This design was run with modified .lib files in place of the original ASAP7 PDK's. Gate delays, capacitances and power were changed (see the excerpt below), so these are not the results of the original ASAP7. The PDK's .lef, .gds and wire RC files are unchanged.

<file path="src/rtl/pipe_memory_access_pkg.sv">
// Shared encodings for the memory-access stage; the store stage's load
// extraction uses the same size and mask constants.
package pipe_memory_access_pkg;

  typedef enum logic {
    ST_IDLE   = 1'b0,
    ST_ACCESS = 1'b1
  } state_t;

  localparam logic [1:0] SIZE_BYTE = 2'b00;
  localparam logic [1:0] SIZE_HALF = 2'b01;
  localparam logic [1:0] SIZE_WORD = 2'b10;

  localparam logic [3:0] MASK_BYTE = 4'b0001;
  localparam logic [3:0] MASK_HALF = 4'b0011;
  localparam logic [3:0] MASK_WORD = 4'b1111;
  localparam logic [3:0] MASK_NONE = 4'b0000;

  function automatic logic [3:0] base_mask(input logic [1:0] size);
    case (size)
      SIZE_BYTE: base_mask = MASK_BYTE;
      SIZE_HALF: base_mask = MASK_HALF;
      SIZE_WORD: base_mask = MASK_WORD;
      default:   base_mask = MASK_NONE;
    endcase
  endfunction

endpackage

</file>
<file path="src/rtl/memory_lane_align.sv">
// Combinational lane decode: byte-lane mask, misaligned/invalid flags and
// lane-replicated store data from access size and address offset.
module memory_lane_align
  import pipe_memory_access_pkg::*;
(
  input  logic [1:0]  i_size,
  input  logic [1:0]  i_addr_lo,
  input  logic [31:0] i_store_data,
  output logic [3:0]  o_lane_mask,
  output logic        o_misaligned,
  output logic        o_invalid,
  output logic [31:0] o_store_data
);

  logic [3:0] w_base;
  logic [7:0] w_shifted;

  assign w_base    = base_mask(i_size);
  // Lanes pushed past lane 3 mean the access straddles the word boundary.
  assign w_shifted = {4'b0000, w_base} << i_addr_lo;

  assign o_lane_mask  = w_shifted[3:0];
  assign o_misaligned = |w_shifted[7:4];
  assign o_invalid    = (w_base == MASK_NONE);

  always_comb begin
    o_store_data = i_store_data;
    case (i_size)
      SIZE_BYTE: o_store_data = {4{i_store_data[7:0]}};
      SIZE_HALF: o_store_data = {2{i_store_data[15:0]}};
      default:   o_store_data = i_store_data;
    endcase
  end

endmodule

</file>
<file path="src/rtl/pipe_memory_access.sv">
// Memory-access stage: launches one bus transaction per load/store, stalls
// the pipe until ack, captures read data and reports misalign/timeout faults.
module pipe_memory_access
  import pipe_memory_access_pkg::*;
#(
  parameter int TIMEOUT_CYCLES = 255,
  parameter int TIMER_WIDTH    = 8
) (
  input  logic        clk,
  input  logic        rst,
  input  logic        stepPipe,
  input  logic        pipeStall,
  input  logic        isLoad,
  input  logic        isStore,
  input  logic [2:0]  funct3,
  input  logic [31:0] address,
  input  logic [31:0] storeData,
  output logic        memoryRequest,
  output logic        memoryWriteEnable,
  output logic [31:0] memoryAddress,
  output logic [3:0]  memoryByteSelect,
  output logic [31:0] memoryDataWrite,
  input  logic        memoryAck,
  input  logic [31:0] memoryDataIn,
  output logic [31:0] memoryDataRead,
  output logic        memoryStall,
  output logic        addressMisaligned,
  output logic        busError
);

  state_t r_state;
  state_t w_state_next;

  logic [TIMER_WIDTH-1:0] r_watchdog;
  logic [31:0] r_addr;
  logic [3:0]  r_lanes;
  logic [31:0] r_wdata;
  logic        r_we;
  logic [31:0] r_rdata;
  logic        r_misaligned;
  logic        r_bus_error;

  logic [3:0]  w_lane_mask;
  logic        w_misaligned;
  logic        w_invalid;
  logic [31:0] w_store_data;
  logic        w_launch;
  logic        w_launch_ok;
  logic        w_timeout;
  logic        w_unused_funct3;

  // Sign/unsigned selection is the store stage's concern.
  assign w_unused_funct3 = funct3[2];

  memory_lane_align u_align (
    .i_size       (funct3[1:0]),
    .i_addr_lo    (address[1:0]),
    .i_store_data (storeData),
    .o_lane_mask  (w_lane_mask),
    .o_misaligned (w_misaligned),
    .o_invalid    (w_invalid),
    .o_store_data (w_store_data)
  );

  assign w_launch    = (r_state == ST_IDLE) & stepPipe & ~pipeStall & (isLoad | isStore);
  assign w_launch_ok = w_launch & ~w_misaligned & ~w_invalid;
  assign w_timeout   = (r_watchdog == TIMER_WIDTH'(TIMEOUT_CYCLES - 1));

  always_ff @(posedge clk or posedge rst) begin
    if (rst) r_state <= ST_IDLE;
    else     r_state <= w_state_next;
  end

  always_comb begin
    w_state_next = r_state;
    case (r_state)
      ST_IDLE:   if (w_launch_ok) w_state_next = ST_ACCESS;
      ST_ACCESS: if (memoryAck | w_timeout) w_state_next = ST_IDLE;
      default:   w_state_next = ST_IDLE;
    endcase
  end

  always_ff @(posedge clk or posedge rst) begin
    if (rst) begin
      r_watchdog   <= '0;
      r_addr       <= '0;
      r_lanes      <= '0;
      r_wdata      <= '0;
      r_we         <= 1'b0;
      r_rdata      <= '0;
      r_misaligned <= 1'b0;
      r_bus_error  <= 1'b0;
    end else begin
      r_misaligned <= w_launch & w_misaligned;
      // Ack takes priority over a coincident timeout.
      r_bus_error  <= (r_state == ST_ACCESS) & w_timeout & ~memoryAck;
      if ((r_state == ST_ACCESS) & ~memoryAck & ~w_timeout) r_watchdog <= r_watchdog + 1'b1;
      else                                                    r_watchdog <= '0;
      if (w_launch_ok) begin
        r_addr  <= {address[31:2], 2'b00};
        r_lanes <= w_lane_mask;
        r_wdata <= w_store_data;
        r_we    <= isStore;
      end
      if ((r_state == ST_ACCESS) & memoryAck & ~r_we) r_rdata <= memoryDataIn;
    end
  end

  // Request is gated by rst so it falls the instant reset asserts.
  always_comb begin
    memoryRequest     = (r_state == ST_ACCESS) & ~rst;
    memoryStall       = (r_state == ST_ACCESS) & ~rst;
    memoryWriteEnable = r_we;
    memoryAddress     = r_addr;
    memoryByteSelect  = r_lanes;
    memoryDataWrite   = r_wdata;
    memoryDataRead    = r_rdata;
    addressMisaligned = r_misaligned;
    busError          = r_bus_error;
  end

endmodule

</file>
<file path="config.mk">
export PLATFORM = asap7
export DESIGN_NAME = pipe_memory_access
export DESIGN_NICKNAME = d
export VERILOG_FILES = /design/src/rtl/pipe_memory_access_pkg.sv /design/src/rtl/memory_lane_align.sv /design/src/rtl/pipe_memory_access.sv
export SDC_FILE = /design/constraint.sdc
export NUM_CORES = 1
export LEC_CHECK = 0
export BUFFER_PORTS_ARGS = -buffer_cell BUFx4_ASAP7_75t_R
export CAP_MARGIN = 20
export CORE_MARGIN = 1
export CORE_UTILIZATION = 43
export CORNER = WC
export DETAILED_ROUTE_END_ITERATION = 8
export GPL_ROUTABILITY_DRIVEN = 0
export PLACE_DENSITY_LB_ADDON = 0.08
export SLEW_MARGIN = 25
export SYNTH_ARGS = -nofsm -noshare
export SYNTH_HDL_FRONTEND = slang
export SYNTH_SLANG_ARGS = --single-unit
export WC_NLDM_LIB_FILES = /design/modified/asap7sc7p5t_AO_RVT_SS_nldm_211120.lib /design/modified/asap7sc7p5t_INVBUF_RVT_SS_nldm_220122.lib /design/modified/asap7sc7p5t_OA_RVT_SS_nldm_211120.lib /design/modified/asap7sc7p5t_SIMPLE_RVT_SS_nldm_211120.lib /design/modified/asap7sc7p5t_SEQ_RVT_SS_nldm_220123.lib
</file>
<file path="constraint.sdc">
# times in ps, capacitances in fF
create_clock -name clk -period 950 [get_ports clk]
set_clock_uncertainty 15 [all_clocks]
set_input_delay 47.5 -clock clk [delete_from_list [all_inputs] [get_ports clk]]
set_output_delay 47.5 -clock clk [all_outputs]
set_load 1 [all_outputs]
</file>
<file path="asap7_excerpts/config.mk">
# Some lines of asap7/config.mk
# A value set with ?= is a default, which the design's own settings replace.
export DONT_USE_CELLS          = *x1p*_ASAP7* *xp*_ASAP7*
export DONT_USE_CELLS          += SDF* ICG*
export MIN_ROUTING_LAYER       ?= M2
export MIN_CLK_ROUTING_LAYER   ?= M4
export MAX_ROUTING_LAYER       ?= M7
</file>
<file path="asap7_excerpts/tech.lef">
# Some lines of asap7/lef/asap7_tech_1x_201209.lef
LAYER M2
  TYPE ROUTING ;
  DIRECTION HORIZONTAL ;
  WIDTH 0.018 ;
  PITCH 0.045 0.036 ;
END M2
LAYER M3
  TYPE ROUTING ;
  DIRECTION VERTICAL ;
  PITCH 0.036 ;
  WIDTH 0.018 ;
END M3
LAYER M4
  TYPE ROUTING ;
  DIRECTION HORIZONTAL ;
  PITCH 0.048 ;
  WIDTH 0.024 ;
END M4
LAYER M5
  TYPE ROUTING ;
  DIRECTION VERTICAL ;
  PITCH 0.048 ;
  WIDTH 0.024 ;
END M5
LAYER M6
  TYPE ROUTING ;
  DIRECTION HORIZONTAL ;
  PITCH 0.064 ;
  WIDTH 0.032 ;
END M6
LAYER M7
  TYPE ROUTING ;
  DIRECTION VERTICAL ;
  PITCH 0.064 ;
  WIDTH 0.032 ;
  TYPE ROUTING ;
  DIRECTION VERTICAL ;
END M7
# Some lines of asap7/lef/asap7sc7p5t_28_R_1x_220121a.lef
SITE asap7sc7p5t
  CLASS CORE ;
  SIZE 0.054 BY 0.270 ;
END asap7sc7p5t
</file>
<file path="asap7_excerpts/setRC.tcl">
# Some lines of asap7/setRC.tcl
# Resistance in kohm and capacitance in fF, per um of wire. Final timing uses extracted values instead.
set_layer_rc -layer M2 -resistance 4.62311E-02 -capacitance 1.84542E-01
set_layer_rc -layer M3 -resistance 3.63251E-02 -capacitance 1.53955E-01
set_layer_rc -layer M4 -resistance 2.03083E-02 -capacitance 1.89434E-01
set_layer_rc -layer M5 -resistance 1.93005E-02 -capacitance 1.71593E-01
set_layer_rc -layer M6 -resistance 1.18619E-02 -capacitance 1.76146E-01
set_layer_rc -layer M7 -resistance 1.25311E-02 -capacitance 1.47030E-01
set_wire_rc -signal -resistance 3.23151E-02 -capacitance 1.73323E-01
set_wire_rc -clock -resistance 5.13971E-02 -capacitance 1.44549E-01
</file>
<file path="asap7_excerpts/modified/cells.lib">
/* Modified .lib (not the original ASAP7 values) */
/* Excerpt of the modified library that the flow read. It holds, for a selection of cell families,
   the type with the most total area after synthesis of run 1. Some cells of the worst setup path
   after synthesis of run 1 are included. Delay tables are given for some arcs of that path, cut to
   the rows and columns near its slews and loads. Where several tables fit an arc's edges, the
   slowest sets its delay; tables that set no delay on this path are left out. Further tables are
   examples, with their first few index points only. Units and nominal conditions, the same in each
   file, are given once. Everything else is left out. */
/* /design/modified/asap7sc7p5t_AO_RVT_SS_nldm_211120.lib (modified) */
library (asap7sc7p5t_AO_RVT_SS_nldm_211120) {
  delay_model : table_lookup;
  capacitive_load_unit (1,ff);
  leakage_power_unit : "1pW";
  time_unit : "1ps";
  voltage_unit : "1V";
  input_threshold_pct_fall : 50;
  input_threshold_pct_rise : 50;
  nom_voltage : 0.63;
  output_threshold_pct_fall : 50;
  output_threshold_pct_rise : 50;
  slew_lower_threshold_pct_fall : 10;
  slew_lower_threshold_pct_rise : 10;
  slew_upper_threshold_pct_fall : 90;
  slew_upper_threshold_pct_rise : 90;
  lu_table_template (delay_template_7x7_x1) {
    variable_1 : input_net_transition;
    variable_2 : total_output_net_capacitance;
  }
  cell (AO21x1_ASAP7_75t_R) {
    area : 0.08748;
    leakage_power () {
      value : 1739.17;
    }
    pin (Y) {
      direction : output;
      function : "(A1 * A2) + (B)";
      timing () {
        related_pin : "A1";
        timing_sense : positive_unate;
        timing_type : combinational;
        cell_rise (delay_template_7x7_x1) {
          index_1 ("5, 10");
          index_2 ("0.72, 1.44, 2.88");
          values ( \
            "37.5315, 45.518, 60.2321", \
            "39.4521, 47.4433, 62.1553" \
          );
        }
      }
    }
    pin (A1) {
      direction : input;
      capacitance : 0.571102;
    }
    pin (A2) {
      direction : input;
      capacitance : 0.58636;
    }
    pin (B) {
      direction : input;
      capacitance : 0.587347;
    }
  }
}
/* /design/modified/asap7sc7p5t_INVBUF_RVT_SS_nldm_220122.lib (modified) */
library (asap7sc7p5t_INVBUF_RVT_SS_nldm_211120) {
  lu_table_template (delay_template_7x7_x1) {
    variable_1 : input_net_transition;
    variable_2 : total_output_net_capacitance;
  }
  cell (BUFx2_ASAP7_75t_R) {
    area : 0.0729;
    pin (Y) {
      direction : output;
      function : "A";
      timing () {
        related_pin : "A";
        timing_sense : positive_unate;
        timing_type : combinational;
        cell_rise (delay_template_7x7_x1) {
          index_1 ("20, 40, 80");
          index_2 ("2.88, 5.76, 11.52, 23.04");
          values ( \
            "49.2386, 62.7759, 88.942, 140.743", \
            "58.7943, 72.3442, 98.3928, 150.207", \
            "73.2711, 86.9985, 113.231, 164.875" \
          );
        }
      }
    }
    pin (A) {
      direction : input;
      capacitance : 0.491305;
    }
  }
  cell (BUFx6f_ASAP7_75t_R) {
    area : 0.1458;
    leakage_power () {
      value : 7072.14;
    }
    pin (Y) {
      direction : output;
      function : "A";
      timing () {
        related_pin : "A";
        timing_sense : positive_unate;
        timing_type : combinational;
        cell_rise (delay_template_7x7_x1) {
          index_1 ("20, 40");
          index_2 ("5.76, 11.52, 23.04");
          values ( \
            "41.7851, 51.1141, 68.8985", \
            "50.9762, 60.4397, 78.2114" \
          );
        }
      }
    }
    pin (A) {
      direction : input;
      capacitance : 1.08566;
    }
  }
  cell (INVx1_ASAP7_75t_R) {
    area : 0.04374;
    leakage_power () {
      value : 1124.38;
    }
    pin (Y) {
      direction : output;
      function : "!A";
      timing () {
        related_pin : "A";
        timing_sense : negative_unate;
        timing_type : combinational;
        cell_rise (delay_template_7x7_x1) {
          index_1 ("5, 10, 20");
          index_2 ("0.72, 1.44");
          values ( \
            "8.2469, 12.1373", \
            "9.71556, 13.6328", \
            "12.6243, 16.6239" \
          );
        }
      }
    }
    pin (A) {
      direction : input;
      capacitance : 0.572978;
    }
  }
}
/* /design/modified/asap7sc7p5t_OA_RVT_SS_nldm_211120.lib (modified) */
library (asap7sc7p5t_OA_RVT_SS_nldm_211120) {
  lu_table_template (delay_template_7x7_x1) {
    variable_1 : input_net_transition;
    variable_2 : total_output_net_capacitance;
  }
  power_lut_template (power_template_7x7_x1) {
    variable_1 : input_transition_time;
    variable_2 : total_output_net_capacitance;
  }
  cell (OA21x2_ASAP7_75t_R) {
    area : 0.10206;
    leakage_power () {
      value : 2969.86;
    }
    pin (Y) {
      direction : output;
      function : "(A1 * B) + (A2 * B)";
      timing () {
        related_pin : "B";
        timing_sense : positive_unate;
        timing_type : combinational;
        when : "(A1 * !A2)";
        cell_rise (delay_template_7x7_x1) {
          index_1 ("10, 20, 40");
          index_2 ("1.44, 2.88");
          values ( \
            "30.7713, 36.207", \
            "33.1237, 38.5699", \
            "37.7762, 43.2192" \
          );
        }
      }
      internal_power () {
        related_pin : "B";
        when : "(!A1 * A2)";
        rise_power (power_template_7x7_x1) {
          index_1 ("5, 10, 20");
          index_2 ("1.44, 2.88, 5.76");
          values ( \
            "0.155549, 0.162382, 0.168749", \
            "0.153373, 0.159965, 0.166441", \
            "0.149697, 0.155667, 0.162134" \
          );
        }
      }
    }
    pin (A1) {
      direction : input;
      capacitance : 0.538655;
    }
    pin (A2) {
      direction : input;
      capacitance : 0.57007;
    }
    pin (B) {
      direction : input;
      capacitance : 0.558188;
    }
  }
}
/* /design/modified/asap7sc7p5t_SIMPLE_RVT_SS_nldm_211120.lib (modified) */
library (asap7sc7p5t_SIMPLE_RVT_SS_nldm_211120) {
  lu_table_template (delay_template_7x7_x1) {
    variable_1 : input_net_transition;
    variable_2 : total_output_net_capacitance;
  }
  power_lut_template (power_template_7x7_x1) {
    variable_1 : input_transition_time;
    variable_2 : total_output_net_capacitance;
  }
  cell (AND2x2_ASAP7_75t_R) {
    area : 0.08748;
    leakage_power () {
      value : 2032.61;
    }
    pin (Y) {
      direction : output;
      function : "(A * B)";
      timing () {
        related_pin : "A";
        timing_sense : positive_unate;
        timing_type : combinational;
        cell_rise (delay_template_7x7_x1) {
          index_1 ("5, 10");
          index_2 ("1.44, 2.88, 5.76");
          values ( \
            "25.4984, 30.6112, 39.6162", \
            "26.7834, 31.8936, 40.9049" \
          );
        }
      }
    }
    pin (A) {
      direction : input;
      capacitance : 0.402746;
    }
    pin (B) {
      direction : input;
      capacitance : 0.441349;
    }
  }
  cell (NAND2x1_ASAP7_75t_R) {
    area : 0.08748;
    leakage_power () {
      value : 1407.46;
    }
    pin (Y) {
      direction : output;
      function : "(!A) + (!B)";
    }
    pin (A) {
      direction : input;
      capacitance : 1.21162;
    }
    pin (B) {
      direction : input;
      capacitance : 1.21102;
    }
  }
  cell (NAND2x2_ASAP7_75t_R) {
    area : 0.1458;
    pin (Y) {
      direction : output;
      function : "(!A) + (!B)";
      timing () {
        related_pin : "B";
        timing_sense : negative_unate;
        timing_type : combinational;
        cell_rise (delay_template_7x7_x1) {
          index_1 ("20, 40, 80");
          index_2 ("2.88, 5.76");
          values ( \
            "22.0461, 31.4538", \
            "28.9859, 38.6951", \
            "38.7117, 51.7894" \
          );
        }
      }
    }
    pin (A) {
      direction : input;
      capacitance : 2.3465;
    }
    pin (B) {
      direction : input;
      capacitance : 2.50334;
    }
  }
  cell (NOR2x1_ASAP7_75t_R) {
    area : 0.08748;
    leakage_power () {
      value : 1406.63;
    }
    pin (Y) {
      direction : output;
      function : "(!A * !B)";
      timing () {
        related_pin : "A";
        timing_sense : negative_unate;
        timing_type : combinational;
        cell_rise (delay_template_7x7_x1) {
          index_1 ("5, 10");
          index_2 ("0.72, 1.44, 2.88");
          values ( \
            "15.0603, 20.0824, 30.017", \
            "16.8229, 21.8823, 31.8577" \
          );
        }
      }
    }
    pin (A) {
      direction : input;
      capacitance : 0.808576;
    }
    pin (B) {
      direction : input;
      capacitance : 0.821862;
    }
  }
  cell (OR3x1_ASAP7_75t_R) {
    area : 0.08748;
    leakage_power () {
      value : 2319.36;
    }
    pin (Y) {
      direction : output;
      function : "(A) + (B) + (C)";
      timing () {
        related_pin : "B";
        timing_sense : positive_unate;
        timing_type : combinational;
        cell_rise (delay_template_7x7_x1) {
          index_1 ("20, 40, 80");
          index_2 ("0.72, 1.44");
          values ( \
            "25.712, 30.7171", \
            "31.7123, 36.8039", \
            "39.773, 44.8722" \
          );
        }
      }
      internal_power () {
        related_pin : "C";
        rise_power (power_template_7x7_x1) {
          index_1 ("5, 10, 20");
          index_2 ("0.72, 1.44");
          values ( \
            "0.0503987, 0.0522064", \
            "0.0493914, 0.0511996", \
            "0.0469209, 0.0484429" \
          );
        }
      }
    }
    pin (A) {
      direction : input;
      capacitance : 0.67549;
    }
    pin (B) {
      direction : input;
      capacitance : 0.628411;
    }
    pin (C) {
      direction : input;
      capacitance : 0.629052;
    }
  }
  cell (TIEHIx1_ASAP7_75t_R) {
    area : 0.04374;
    leakage_power () {
      value : 1.42194;
    }
    pin (H) {
      direction : output;
      function : "1";
    }
  }
  cell (XOR2x2_ASAP7_75t_R) {
    area : 0.16038;
    leakage_power () {
      value : 5167.7;
    }
    pin (Y) {
      direction : output;
      function : "(A * !B) + (!A * B)";
      timing () {
        related_pin : "A";
        timing_sense : positive_unate;
        timing_type : combinational;
        when : "!B";
        cell_rise (delay_template_7x7_x1) {
          index_1 ("5, 10, 20");
          index_2 ("1.44, 2.88");
          values ( \
            "29.1569, 34.5461", \
            "30.4426, 35.8203", \
            "32.6573, 38.0348" \
          );
        }
      }
    }
    pin (A) {
      direction : input;
      capacitance : 0.838782;
    }
    pin (B) {
      direction : input;
      capacitance : 0.892144;
    }
  }
}
/* /design/modified/asap7sc7p5t_SEQ_RVT_SS_nldm_220123.lib (modified) */
library (asap7sc7p5t_SEQ_RVT_SS_nldm_220123) {
  lu_table_template (delay_template_7x7) {
    variable_1 : input_net_transition;
    variable_2 : total_output_net_capacitance;
  }
  power_lut_template (passive_power_template_7x1) {
    variable_1 : input_transition_time;
  }
  cell (DFFASRHQNx1_ASAP7_75t_R) {
    area : 0.37908;
    leakage_power () {
      value : 6286.89;
    }
    pin (QN) {
      direction : output;
      function : "IQN";
      timing () {
        related_pin : "CLK";
        timing_sense : non_unate;
        timing_type : rising_edge;
        cell_fall (delay_template_7x7) {
          index_1 ("5, 10");
          index_2 ("2.88, 5.76");
          values ( \
            "164.153, 196.622", \
            "167.085, 199.532" \
          );
        }
      }
    }
    pin (CLK) {
      direction : input;
      capacitance : 0.377564;
      internal_power () {
        when : "(!D * !RESETN * !SETN * !QN)";
        rise_power (passive_power_template_7x1) {
          index_1 ("5, 10");
          values ( \
            "0.195287, 0.19384" \
          );
        }
      }
    }
    pin (D) {
      direction : input;
      capacitance : 0.459196;
    }
    pin (RESETN) {
      direction : input;
      capacitance : 0.612502;
    }
    pin (SETN) {
      direction : input;
      capacitance : 0.892977;
    }
    ff (IQN,IQNN) {
      clear : "!SETN";
      clocked_on : "CLK";
      next_state : "!D";
      preset : "!RESETN";
    }
  }
}
</file>
# results with the modified .lib
Cells and area after synthesis of run 1, for the excerpt's cell types

Cells by type:

| cell                          | count | area (sq um) |
|---|---|---|
| DFFASRHQNx1                   | 110   | 41.699 |
| OA21x2                        | 98    | 10.002 |
| OR3x1                         | 68    | 5.949 |
| INVx1                         | 118   | 5.161 |
| NAND2x1                       | 46    | 4.024 |
| BUFx6f                        | 14    | 2.041 |
| BUFx2                         | 18    | 1.312 |
| NOR2x1                        | 15    | 1.312 |
| AND2x2                        | 10    | 0.875 |
| AO21x1                        | 10    | 0.875 |
| XOR2x2                        | 1     | 0.160 |
| NAND2x2                       | 1     | 0.146 |
| TIEHIx1                       | 1     | 0.044 |
| types not in the excerpt (17) | 72    | 8.063 |
| all cells                     | 582   | 81.663 |

Slew, load and delay along the worst setup path after synthesis of run 1

OpenSTA, ideal clock, no wires.

Kind: register -> register
Launch clock arrival: 0.0 ps

Arcs:

| cell        | timing arc | edge in and out | slew at the input (ps) | load capacitance (fF) | arc delay (ps) |
|---|---|---|---|---|---|
| DFFASRHQNx1 | CLK to QN  | rise to fall    | 0.0                    | 3.85                  | 172.1 |
| OA211x2     | C to Y     | fall to fall    | 109.3                  | 3.93                  | 96.5 |
| NAND2x2     | B to Y     | fall to rise    | 36.2                   | 3.45                  | 29.6 |
| BUFx6f      | A to Y     | rise to rise    | 37.6                   | 6.48                  | 51.0 |
| BUFx2       | A to Y     | rise to rise    | 31.0                   | 6.20                  | 70.0 |
| OR3x1       | B to Y     | rise to rise    | 69.3                   | 0.56                  | 36.5 |
| OA21x2      | B to Y     | rise to rise    | 15.2                   | 0.46                  | 28.3 |

Data arrival time: 484.0 ps
Required time: 881.8 ps
Path slack: 397.8 ps

# results with the modified .lib
==> reports/metrics.cfg, run 1 <==
[synth]
synthDominantCellAreaShare_pct = 51.1
async_flop_share_pct = 100
synthFlopType = DFFASRHQNx1
syn_area_sq_um = 81.7
synthTopCellsByArea = DFFASRHQNx1, OA21x2, OR3x1
synthCells = 582
ys_ff_latch = 110
yosysWarnings = 1
avgSynthCellArea_sq_um = 0.140
yosysTopAreaCell = DFFASRHQNx1
yosysUniqueCellTypes = 30
yosysSeqAreaShare_pct = 51.1

[setup_path]
path_max_fanout = 22
crit_arrival_ps = 873
reg2reg_from = r_state$_DFF_PP0_
reg2reg_depth = 7
cp.required_ps = 1077
crit_type = flip-flop to flip-flop
r2r-end = memoryAddress[11]$_DFFE_PP0P_
r2r_slack_ps = 204
worst_setup_path_end_kind = flip-flop
critPathLaunchType = flip-flop

[routing]
drt_wl_total_um = 2190
wl_per_cell_um = 1.82
num_vias = 7386
via_per_inst = 6.12
drt-initial-drc-count = 189
drc = 0
ant_nets = 0
dr.pass1.iters = 4

[floorplanning]
initial_core_util_pct = 44.1
rows = 50
coreArea_sq_um = 185
ios = 211
die_y_um = 15.8
dieArea_sq_um = 249
die_x_um = 15.8

[timing]
relSlewSlack_pct = 33.8
fmax_mhz = 1340
worst_pin_slew_ps = 212
grt_setup_unrepaired = false
finalHoldViolCount = 0
slew_viol_final = 0
finalSetupViolCount = 0
worst_slack_ps = 204
period_share_pct = 78.5
period_needed_ps = 746
hold_slack_ps = 11.9
fin_tns_setup_ps = 0

[finish]
final_area_sq_um = 126
syn2layout_area_growth_pct = 54.4
final_net_count = 1208
instances_no_fill = 1206
layout_commonest_cell = BUFx2
drive_above_1_share_pct = 53.1
layout_common_cells = BUFx2, BUFx4, INVx1, DFFASRHQNx1, TIEHIx1
antenna_cells = 0

[clock_network]
cts_max_level = 3
cts_sinks = 110
clk_latency_ps = 139
clk_pin_slew_worst_paths_ps = 62
cts_tree = done
clockBufferDepth = 2
ctsHoldBuffers = 198
cts_buffers = 9
root_buffer = BUFx4
postCtsSetupBuffers = 0

[global_route]
grt_max_degree = 65
grt_pass1_wl_um = 3440
grt_pass1_vias = 7076
overflow = 0
grtUsageTotal_pct = 10.6

[worst_hold_path]
hold_class = input port to asynchronous set/reset pin

[pwr]
power_density_nw_per_um2 = 3100
p_switching_uw = 120
seqPwrFrac_pct = 39.7
clkPwrFrac_pct = 13.0
irDropWorstVdd_v = 0.00106
swShare_pct = 30.6
p_leak_uw = 1.80
p_int_uw = 269
combinationalPowerShare_pct = 47.3

[placed_design]
placed_cell_area_sq_um = 107
portBuffers = 207
pre_cts_ws_ps = 219
hpwl_um = 1430
place_inst = 964

[job]
maxCapViolCount = 0

[outcome]
outcome = completed

[state kept, by name, indices dropped and copies added, names as in the netlist, 4 cells and up]
register	cells
memoryDataRead	32
memoryDataWrite	32
memoryAddress	30
r_watchdog	8
memoryByteSelect	4
[power groups by stage]
| stage | Combinational (uW) | Clock (uW) | Sequential (uW) |
|---|---|---|---|
| floorplan | 91.5 | 0 | 156 |
| global placement | 157 | 0 | 157 |
| detailed placement | 159 | 0 | 158 |
| CTS | 181 | 51.4 | 155 |
| global route | 194 | 54.4 | 157 |
| finish | 185 | 50.8 | 155 |
[area by class of cell]
class | count | area (sq um)
clock buffer | 12 | 1.43
clock inverter | 3 | 0.190
fill | 940 | 59.1
inverter | 118 | 5.19
multi-input combinational | 308 | 30.0
sequential | 110 | 41.7
tap | 100 | 2.92
tie | 112 | 4.90
timing repair buffer | 443 | 39.7
[cell families (layout without fill, tap and decap cells)]
family          Yosys count  count (layout)  share of synthesized area, %
xor+xnor                  1               1                         0.196
buf+inv                 162             576                          12.0
other cells               2             112                         0.107
simple gates            167             167                          18.3
flops                   110             110                          51.1
compound gates          140             140                          18.3
[metrics by stage]
| stage | power (uW) | util (%) |
|---|---|---|
| 2_1_floorplan | 248 | - |
| 3_3_place_gp | 315 | 57.6 |
| 3_5_place_dp | 317 | 57.8 |
| 4_1_cts | 388 | 66.5 |
| 5_1_grt | 405 | 68.1 |
| 6_report | 391 | 68.1 |
[worst max path at each step]
stage,startpoint,endpoint,depth (start not counted)
final,r_state$_DFF_PP0_,memoryAddress[11]$_DFFE_PP0P_,7
after CTS,r_state$_DFF_PP0_,memoryAddress[11]$_DFFE_PP0P_,7
after floorplan,r_state$_DFF_PP0_,memoryAddress[10]$_DFFE_PP0P_,6
after global placement,r_state$_DFF_PP0_,memoryAddress[10]$_DFFE_PP0P_,5
after global routing,r_state$_DFF_PP0_,memoryAddress[11]$_DFFE_PP0P_,7
after detailed placement,r_state$_DFF_PP0_,memoryAddress[11]$_DFFE_PP0P_,7
[synthesized netlist by cell type (2+ instances only)]
master,number
INVx1,118
DFFASRHQNx1,110
OA21x2,98
OR3x1,68
NAND2x1,46
BUFx2,18
NOR2x1,15
BUFx6f,14
OAI21x1,13
OR4x1,13
OA211x2,12
AND2x2,10
AO21x1,10
AND3x1,8
BUFx3,8
BUFx4f,3
OR2x2,3
AOI21x1,2
OR5x1,2
[metal layers]
metal	share of wire (%)	track usage (%)	wire, um
M3	49	21.9	1080
M2	34	23.0	735
M6	0	0	0
M5	5.6	3.98	122
M7	0	0	0
M4	12	3.32	256
[worst max-delay path, stage by stage, from the launching register on]
cell and delay, ps:
DFFASRHQNx1 217, OA211x2 105, NAND2x2 81, NOR2x1 55
BUFx3 81, BUFx10 81, BUFx6f 60, OA21x2 42
Note: power is estimated with default switching activity, not from simulation.
==> run 2, diff against run 1 <==
--- a/config.mk
+++ b/config.mk
@@ -5,6 +5,7 @@
 export SDC_FILE = /design/constraint.sdc
 export NUM_CORES = 1
 export LEC_CHECK = 0
+export ABC_AREA = 1
 export BUFFER_PORTS_ARGS = -buffer_cell BUFx4_ASAP7_75t_R
 export CAP_MARGIN = 20
 export CORE_MARGIN = 1
==> constraint.sdc (replaced) <==
# times in ps, capacitances in fF
create_clock -name clk -period 700 [get_ports clk]
set_clock_uncertainty 15 [all_clocks]
set_input_delay 35 -clock clk [delete_from_list [all_inputs] [get_ports clk]]
set_output_delay 35 -clock clk [all_outputs]
set_load 1 [all_outputs]
# results with the modified .lib
==> reports/metrics.cfg, run 2 <==
[floorplanning]
die_x_um = 16.1  ; was 15.8 um
rows = 51  ; was 50
ios = 211  ; unchanged
initial_core_util_pct = 44.3  ; was 44.1%
die_y_um = 16.1  ; was 15.8 um
coreArea_sq_um = 193  ; was 185 sq um
dieArea_sq_um = 260  ; was 249 sq um

[global_route]
grt_max_degree = 61  ; was 65
grt_pass1_wl_um = 3430  ; was 3440 um
grtUsageTotal_pct = 10.2  ; was 10.6%
grt_pass1_vias = 7215  ; was 7076
overflow = 0  ; unchanged

[setup_path]
crit_top_cell = NAND2x1
reg2reg_depth = 8  ; was 7
max_stage_delay_ps = 207  ; was 217 ps
critPathLaunchType = flip-flop  ; unchanged
crit_chain = NAND2x1, NOR2x1, NAND2x1, INVx1, NAND2x2, BUFx6f, OAI21x1, BUFx2  ; was OA211x2, NAND2x2, NOR2x1, BUFx3, BUFx10, BUFx6f, OA21x2
path_max_fanout = 22  ; unchanged
crit_arrival_ps = 743  ; was 873 ps
worst_setup_path_end_kind = flip-flop  ; unchanged
slowest_stage = DFFASRHQNx1  ; unchanged
cp.required_ps = 830  ; was 1077 ps
crit_type = flip-flop to flip-flop  ; unchanged

[placed_design]
portBuffers = 207  ; unchanged
hpwl_um = 1510  ; was 1430 um

[timing]
relSlewSlack_pct = 30.8  ; was 33.8%
period_share_pct = 87.6  ; was 78.5%
worst_pin_slew_ps = 221  ; was 212 ps
fin_tns_setup_ps = 0  ; unchanged
finalSetupViolCount = 0  ; unchanged
fmax_mhz = 1630  ; was 1340 MHz
grt_setup_unrepaired = false  ; unchanged
finalHoldViolCount = 0  ; unchanged
slew_viol_final = 0  ; unchanged
period_needed_ps = 613  ; was 746 ps

[clock_network]
cts_tree = done  ; unchanged
clk_latency_ps = 139  ; about the same
cts_buffers = 9  ; unchanged
clockBufferDepth = 2  ; unchanged
ctsResizeCount = 0
cts_sinks = 110  ; unchanged
postCtsSetupBuffers = 0  ; unchanged
cts_max_level = 3  ; unchanged
clk_pin_slew_worst_paths_ps = 61  ; was 62 ps
ctsHoldBuffers = 210  ; was 198
root_buffer = BUFx4  ; unchanged

[synth]
synthCells = 630  ; was 582
yosysUniqueCellTypes = 25  ; was 30
yosysTopAreaCell = DFFASRHQNx1  ; unchanged
yosysMostFrequentCell = INVx1  ; unchanged
synthFlopType = DFFASRHQNx1  ; unchanged
synth_common_cells = INVx1, OAI21x1, DFFASRHQNx1  ; was INVx1, DFFASRHQNx1, OA21x2
synthTopCellsByArea = DFFASRHQNx1, OAI21x1, INVx1  ; was DFFASRHQNx1, OA21x2, OR3x1
ys_ff_latch = 110  ; unchanged
synthDominantCellAreaShare_pct = 48.7  ; was 51.1%
yosysSeqAreaShare_pct = 48.7  ; was 51.1%
yosysWarnings = 1  ; unchanged
avgSynthCellArea_sq_um = 0.136  ; was 0.140 sq um
async_flop_share_pct = 100  ; unchanged
syn_area_sq_um = 85.6  ; was 81.7 sq um

[pwr]
swShare_pct = 34.0  ; was 30.6%
p_switching_uw = 173  ; was 120 uW
power_density_nw_per_um2 = 3670  ; was 3100 nW/um^2
seqPwrFrac_pct = 36.7  ; was 39.7%
combinationalPowerShare_pct = 49.3  ; was 47.3%
p_int_uw = 333  ; was 269 uW
p_leak_uw = 1.92  ; was 1.80 uW
irDropWorstVdd_v = 0.00142  ; was 0.00106 V
clkPwrFrac_pct = 14.0  ; was 13.0%

[finish]
utilization_pct = 71.6  ; was 68.1%
layout_common_cells = BUFx2, BUFx4, INVx1, OAI21x1  ; was BUFx2, BUFx4, INVx1, DFFASRHQNx1, TIEHIx1
syn2layout_area_growth_pct = 61.5  ; was 54.4%
drive_above_1_share_pct = 47.8  ; was 53.1%
final_net_count = 1365  ; was 1208
layout_commonest_cell = BUFx2  ; unchanged
antenna_cells = 0  ; unchanged
seq_area_sq_um = 41.7  ; unchanged
multiInputGateArea_sq_um = 32.2  ; was 30.0 sq um
fill_cells = 1001  ; was 940

[routing]
ant_nets = 0  ; unchanged
via_per_inst = 5.69  ; was 6.12
drt-initial-drc-count = 146  ; was 189
wl_per_cell_um = 1.64  ; was 1.82 um
num_vias = 7779  ; was 7386
drc = 0  ; unchanged
drt_wl_total_um = 2250  ; was 2190 um
dr.pass1.iters = 4  ; unchanged

[job]
maxCapViolCount = 0  ; unchanged

[worst_hold_path]
hold-path-cell-count = 7
hold_class = input port to flip-flop  ; was input port to asynchronous set/reset pin

[outcome]
outcome = completed  ; unchanged

run 2: cell types whose count changed after synthesis, sizes merged, moves of 12 or more:
cell,delta
NAND2,+20
OA211,-12
OAI21,+135
OR3,-57
OA21,-66
INV,+55
OR4,-13
run 2: area by class of cell:
cell class | instances | share of cell area [%]
Tie cell | 112 | 3.54
Timing Repair Buffer | 544 | 34.1
Inverter | 173 | 5.54
Sequential cell | 110 | 30.1
Clock buffer | 12 | 1.03
Tap cell | 102 | 2.15
Clock inverter | 4 | 0.221
Multi-Input combinational cell | 309 | 23.3
run 2: cell families (layout without fill, tap and decap cells):
| logic type | Yosys count | after routing | synth area share, % |
|---|---|---|---|
| AOI/OAI and AO/OA | 189 | 189 | 24.9 |
| xor gates and xnor gates | 1 | 1 | 0.187 |
| buffers and inverters | 209 | 733 | 13.6 |
| DFF | 110 | 110 | 48.7 |
| other | 2 | 112 | 0.102 |
| and+or+nand+nor | 119 | 119 | 12.5 |
run 2: worst max-delay path: cells and delay by family, from the launching register on:
family                 cells  cell delay (ps)
AOI/OAI and AO/OA          1               25
buffers and inverters      3              177
DFF                        1              207
and+or+nand+nor            4              185
run 2: path summary, 6_finish.rpt:
path | start | end | slack, ps
max | r_state$_DFF_PP0_ | memoryAddress[30]$_DFFE_PP0P_ | 87
min | funct3[0] | memoryByteSelect[3]$_DFFE_PP0P_ | 7
max reg2reg | r_state$_DFF_PP0_ | memoryAddress[30]$_DFFE_PP0P_ | 87
min reg2reg | memoryAddress[9]$_DFFE_PP0P_ | memoryAddress[9]$_DFFE_PP0P_ | 107
max in group asynchronous | rst | memoryAddress[27]$_DFFE_PP0P_ | 570
min in group asynchronous | rst | memoryDataWrite[30]$_DFFE_PP0P_ | 11
run 2: power groups by stage:
| stage | clock network (uW) | logic (uW) | registers (uW) |
|---|---|---|---|
| global placement | 0 | 208 | 189 |
| detailed placement | 0 | 212 | 190 |
| global route | 77.3 | 264 | 189 |
| CTS | 72.7 | 240 | 186 |
| finish | 71.3 | 250 | 186 |
| floorplan | 0 | 127 | 188 |
run 2: stage by stage:
step	instances	instance area, sq um	hold WS, ps	setup WS [ps]	power [uW]
floorplan	740	90.5	11.6	148	315
global placement	1022	112	65.2	142	398
detailed placement	1025	113	65.9	137	402
CTS	1251	130	-95.4	91.4	499
global route	1366	138	-1.82	61.0	529
finish	1366	138	6.95	86.8	508
run 2: layer usage:
| layer | global-route usage [%] | vias to the layer above | routed length, um |
|---|---|---|---|
| M1 | - | 3046 | - |
| M2 | 21.9 | 4137 | 773 |
| M3 | 20.4 | 467 | 1120 |
| M4 | 3.31 | 129 | 219 |
| M5 | 4.40 | 0 | 128 |
| M6 | 0 | 0 | 0 |
| M7 | 0 | - | 0 |
